**src/rtl/wb_arbiter.sv**
```systemverilog
// rtl/wb_arbiter.sv - round-robin write-back arbiter with register scoreboard
module wb_arbiter #(
  parameter int NREQ = 3
) (
  input  logic                 clk,
  input  logic                 reset_n,
  input  logic [NREQ-1:0]      req,
  input  logic [5*NREQ-1:0]    req_addr,
  input  logic [32*NREQ-1:0]   req_data,
  output logic [NREQ-1:0]      gnt,
  output logic                 we3,
  output logic [4:0]           addr3,
  output logic [31:0]          write3,
  input  logic                 issue_valid,
  input  logic                 issue_we,
  input  logic [4:0]           issue_rd,
  input  logic [4:0]           issue_rs1,
  input  logic [4:0]           issue_rs2,
  output logic                 hazard,
  output logic [31:0]          busy
);

  logic [1:0]      ptr;
  logic [1:0]      gnt_idx;
  logic [1:0]      cand;
  logic [2:0]      sum;
  logic [NREQ-1:0] gnt_rr;
  logic            any_gnt;
  logic [4:0]      g_addr;
  logic [31:0]     g_data;
  logic            issue_set;
  logic [31:0]     busy_nxt;

  // Search starts at ptr and wraps; the first requester found wins.
  always_comb begin
    gnt_rr  = '0;
    gnt_idx = ptr;
    cand    = ptr;
    sum     = '0;
    for (int k = 0; k < NREQ; k++) begin
      sum  = {1'b0, ptr} + 3'(k);
      cand = (sum >= 3'(NREQ)) ? 2'(sum - 3'(NREQ)) : sum[1:0];
      if (gnt_rr == '0 && req[cand]) begin
        gnt_rr[cand] = 1'b1;
        gnt_idx      = cand;
      end
    end
  end

  assign gnt     = reset_n ? gnt_rr : '0;
  assign any_gnt = |gnt_rr;
  assign g_addr  = req_addr[5*gnt_idx +: 5];
  assign g_data  = req_data[32*gnt_idx +: 32];

  assign hazard = issue_valid &
                  (busy[issue_rs1] | busy[issue_rs2] | (issue_we & busy[issue_rd]));
  assign issue_set = issue_valid & issue_we & ~hazard & (issue_rd != 5'd0);

  // Set is applied after clear so a same-cycle set/clear leaves the bit set.
  always_comb begin
    busy_nxt = busy;
    if (any_gnt)
      busy_nxt[g_addr] = 1'b0;
    if (issue_set)
      busy_nxt[issue_rd] = 1'b1;
    busy_nxt[0] = 1'b0;
  end

  always_ff @(posedge clk or negedge reset_n) begin
    if (!reset_n) begin
      ptr    <= 2'd0;
      busy   <= '0;
      we3    <= 1'b0;
      addr3  <= '0;
      write3 <= '0;
    end else begin
      busy <= busy_nxt;
      we3  <= any_gnt && (g_addr != 5'd0);
      if (any_gnt) begin
        addr3  <= g_addr;
        write3 <= g_data;
        ptr    <= (gnt_idx == 2'(NREQ-1)) ? 2'd0 : gnt_idx + 2'd1;
      end
    end
  end

endmodule
```
**config.mk**
```make
export PLATFORM = asap7
export DESIGN_NAME = wb_arbiter
export DESIGN_NICKNAME = d
export VERILOG_FILES = /design/src/rtl/wb_arbiter.sv
export SDC_FILE = /design/constraint.sdc
export NUM_CORES = 1
export LEC_CHECK = 0
export BUFFER_PORTS_ARGS = -buffer_cell BUFx2_ASAP7_75t_R
export CAP_MARGIN = 20
export CORE_ASPECT_RATIO = 1.2
export CORE_UTILIZATION = 56
export CORNER = TC
export DETAILED_ROUTE_END_ITERATION = 12
export PLACE_DENSITY = 0.88
export SKIP_CTS_REPAIR_TIMING = 1
export SYNTH_ARGS = -nofsm -noshare
export SYNTH_HDL_FRONTEND = slang
export SYNTH_SLANG_ARGS = --single-unit
```
**constraint.sdc**
```tcl
# times in ps, capacitances in fF
create_clock -name clk -period 585 [get_ports clk]
set_input_delay 117 -clock clk [delete_from_list [all_inputs] [get_ports clk]]
set_output_delay 117 -clock clk [all_outputs]
set_load 0.5 [all_outputs]
```
==> metrics.cfg <==
[timing]
period_share_pct=89.1
final_critical_period_ps=521
rsz0062_at_grt=no
fin_worst_skew_ps=4.08
finalHoldViolCount=0
slew_viol_final=0
setup_tns_ps=0
report.final.setup_viol=0
achievable-frequency_mhz=1920
setup_slack_ps=64.0
maxSlewHeadroom_pct=53.7
worst_pin_slew_ps=148

[global_routing]
grt_first_pass_wirelength_um=3290
grt_pass1_vias=6848
grt_max_degree=49
grt_usage_pct=13.7
grt.overflow.total=0

[detailed_routing]
route.m4.wl_um=361
dr.pass1.iters=4
m3_length_um=1080
routed-via-count=7267
avgViaCountPerCell=7.78
drt_iter0_markers=236
drt-wirelength-per-cell_um=2.31
final_antenna_net_count=0
totalWireLength_um=2160
wirelength_m2_um=590
drc=0

[place]
place_worst_setup_slack_ps=69.5
gp_congestion=0.599
dpl.cell_count=918
io_buffer_count=205
place_hpwl_um=1750

[outcome]
status=finished, final reports clean

[final_layout]
fillCellCount=716
final_layout_size_suffix_gt1_share_pct=47.6
nNetsFinal=968
layoutNonFillerInstCount=934
storage_element_area_sq_um=26.9
synthToLayoutAreaGrowth_pct=24.8
multi_input_area_sq_um=41.5
diodes=0

[clocking]
cts_num_sinks=71
tritoncts=done
worst_skew_pair.late_latency_ps=64
clockRootBuffer=BUFx4_ASAP7_75t_R
cts_max_path_bufs=2
clkSlewWorstSetupHoldPaths_ps=24
h_tree_lvls=3
number_of_buffers_created_by_cts=9

[yosys]
ys_types=36
seq_area_frac_synth_pct=35.3
syn-mean-instance-area_sq_um=0.129
mappedNetlistArea_sq_um=76.3
synth_warnings=1
synth-seq-cells=71
synth_cells=590

[die]
chipHeight_um=14.8
effective_utilization_at_floorplan_pct=56.8
coreArea_sq_um=134
fp-row-count=47
num_io_pins=207
die-width_um=12.7
die_area_sq_um=187

[power_and_ir_drop]
leakagePower_nw=67.5
ir_worst_vdd_v=0.00172
power_density_nw_per_um2=4590

[worst_setup_path]
end_kind=primary output
worstPathArrival_ps=404
crit_required_ps=468
startpoint_type=input port
critical_path_peak_fanout=20
type_of_the_worst_setup_path=in -> out

[worst_hold_path]
holdCritPathClass=in -> async

[job]
cap_violations=0

[power by group]
part / total, W / internal [W] / switching [W]
Sequential: 0.000154 / 0.000140 / 0.0000146
Combinational: 0.000190 / 0.0000932 / 0.0000962
Clock: 0.0000936 / 0.0000386 / 0.0000549
[worst max-delay path, cell delays in order]
cell,delay [ps]
BUFx2_ASAP7_75t_R,43
INVx1_ASAP7_75t_R,27
OA211x2_ASAP7_75t_R,44
OR3x1_ASAP7_75t_R,30
AO33x2_ASAP7_75t_R,41
AOI211x1_ASAP7_75t_R,32
OA211x2_ASAP7_75t_R,38
NOR2x1_ASAP7_75t_R,9
BUFx2_ASAP7_75t_R,19
[metal layers]
layer	up-vias	part of all wire, %	GRT usage, %
M4	134	17	6.12
M7	-	0	0
M2	3755	27	26.1
M5	0	5.5	5.60
M1	2605	-	-
M6	0	0	0
M3	773	50	29.2
[cell usage in the layout, fill, tap and decap left out, drive strengths merged, types with 2 or more instances in the layout]
| cell type | netlist | routed |
|---|---|---|
| AND2 | 26 | 26 |
| AND3 | 18 | 18 |
| AND4 | 6 | 6 |
| AND5 | 8 | 8 |
| AO21 | 40 | 40 |
| AO22 | 25 | 25 |
| AO221 | 12 | 12 |
| AO222 | 21 | 21 |
| AO32 | 9 | 9 |
| AOI21 | 5 | 5 |
| AOI211 | 2 | 2 |
| AOI22 | 3 | 3 |
| BUF | 45 | 219 |
| DFFASRHQN | 71 | 71 |
| INV | 93 | 99 |
| NAND2 | 36 | 36 |
| NOR2 | 16 | 16 |
| OA21 | 34 | 34 |
| OA211 | 44 | 44 |
| OAI21 | 4 | 4 |
| OR2 | 18 | 18 |
| OR3 | 16 | 16 |
| OR5 | 32 | 32 |
| TIEHI | 1 | 71 |
[synth_stat cells]
cell type	instances	area share (%)
INVx1_ASAP7_75t_R	93	5.3
DFFASRHQNx1_ASAP7_75t_R	71	35
OA211x2_ASAP7_75t_R	44	6.7
AO21x1_ASAP7_75t_R	37	4.2
NAND2x1_ASAP7_75t_R	36	4.1
OA21x2_ASAP7_75t_R	34	4.5
BUFx2_ASAP7_75t_R	32	3.1
OR5x1_ASAP7_75t_R	32	4.9
AND2x2_ASAP7_75t_R	26	3.0
AO22x2_ASAP7_75t_R	23	4.4
AO222x2_ASAP7_75t_R	21	4.8
AND3x1_ASAP7_75t_R	18	2.1
OR2x2_ASAP7_75t_R	18	2.1
NOR2x1_ASAP7_75t_R	15	1.7
OR3x1_ASAP7_75t_R	15	1.7
AO221x1_ASAP7_75t_R	12	2.3
AO32x1_ASAP7_75t_R	9	1.4
AND5x1_ASAP7_75t_R	8	1.2
BUFx3_ASAP7_75t_R	7	0.80
AND4x1_ASAP7_75t_R	6	0.80
AOI21x1_ASAP7_75t_R	5	0.76
BUFx6f_ASAP7_75t_R	4	0.76
OAI21x1_ASAP7_75t_R	4	0.61
AO21x2_ASAP7_75t_R	3	0.40
AOI22x1_ASAP7_75t_R	3	0.57
AO22x1_ASAP7_75t_R	2	0.34
AOI211x1_ASAP7_75t_R	2	0.46
BUFx4f_ASAP7_75t_R	2	0.31
AO211x2_ASAP7_75t_R	1	0.31
AO33x2_ASAP7_75t_R	1	0.19
NOR2x2_ASAP7_75t_R	1	0.19
OA31x2_ASAP7_75t_R	1	0.29
OR3x2_ASAP7_75t_R	1	0.13
OR4x2_ASAP7_75t_R	1	0.15
TIEHIx1_ASAP7_75t_R	1	0.057
TIELOx1_ASAP7_75t_R	1	0.057
[metrics by stage]
stage / power [W] / hold slack [ps] / util (%) / instance area (sq um)
after detailed placement: 0.000344 / 73.4 / 69.7 / 93.7
after floorplan: 0.000289 / 71.2 / - / 79.4
after CTS: 0.000436 / 68.7 / 71.0 / 95.3
after global placement: 0.000341 / 72.8 / 69.7 / 93.7
final: 0.000437 / 70.0 / 71.0 / 95.3
after global routing: 0.000451 / 66.2 / 71.0 / 95.3
[kinds of logic after synthesis]
kind of cell | Yosys count | share of synthesized area [%]
and+or+nand+nor | 177 | 22.1
other | 2 | 0.115
buffers and inverters | 138 | 10.3
DFF | 71 | 35.3
AOI/OAI and AO/OA | 202 | 32.3
[flip-flops by register name (all words and copies together) (netlist names)]
register,flops
write3,32
busy,31
addr3,5
ptr,2
we3,1
[cell type report]
| cell class | count | share of cell area, % |
|---|---|---|
| clock inverter | 6 | 0.566 |
| inverter | 93 | 4.27 |
| sequential | 71 | 28.2 |
| clock buffer | 10 | 1.15 |
| tie | 72 | 3.30 |
| multi-input combinational | 379 | 43.6 |
| tap | 94 | 2.88 |
| timing repair buffer | 209 | 16.0 |
[path summary, 6_finish.rpt]
check	startpoint	endpoint	slack (ps)	cells past startpoint
worst max-delay path	issue_rs2[2]	hazard	64	9
worst min-delay path	reset_n	ptr[0]	70	1
worst max register to register	ptr[0]	busy[22]	164	8
worst min register to register	addr3[0]	addr3[0]	73	2
max in group asynchronous	reset_n	busy[24]	389	2
min in group clk	req_data[45]	write3[13]	70	2
No activity file was read; power rests on OpenSTA's default activity.
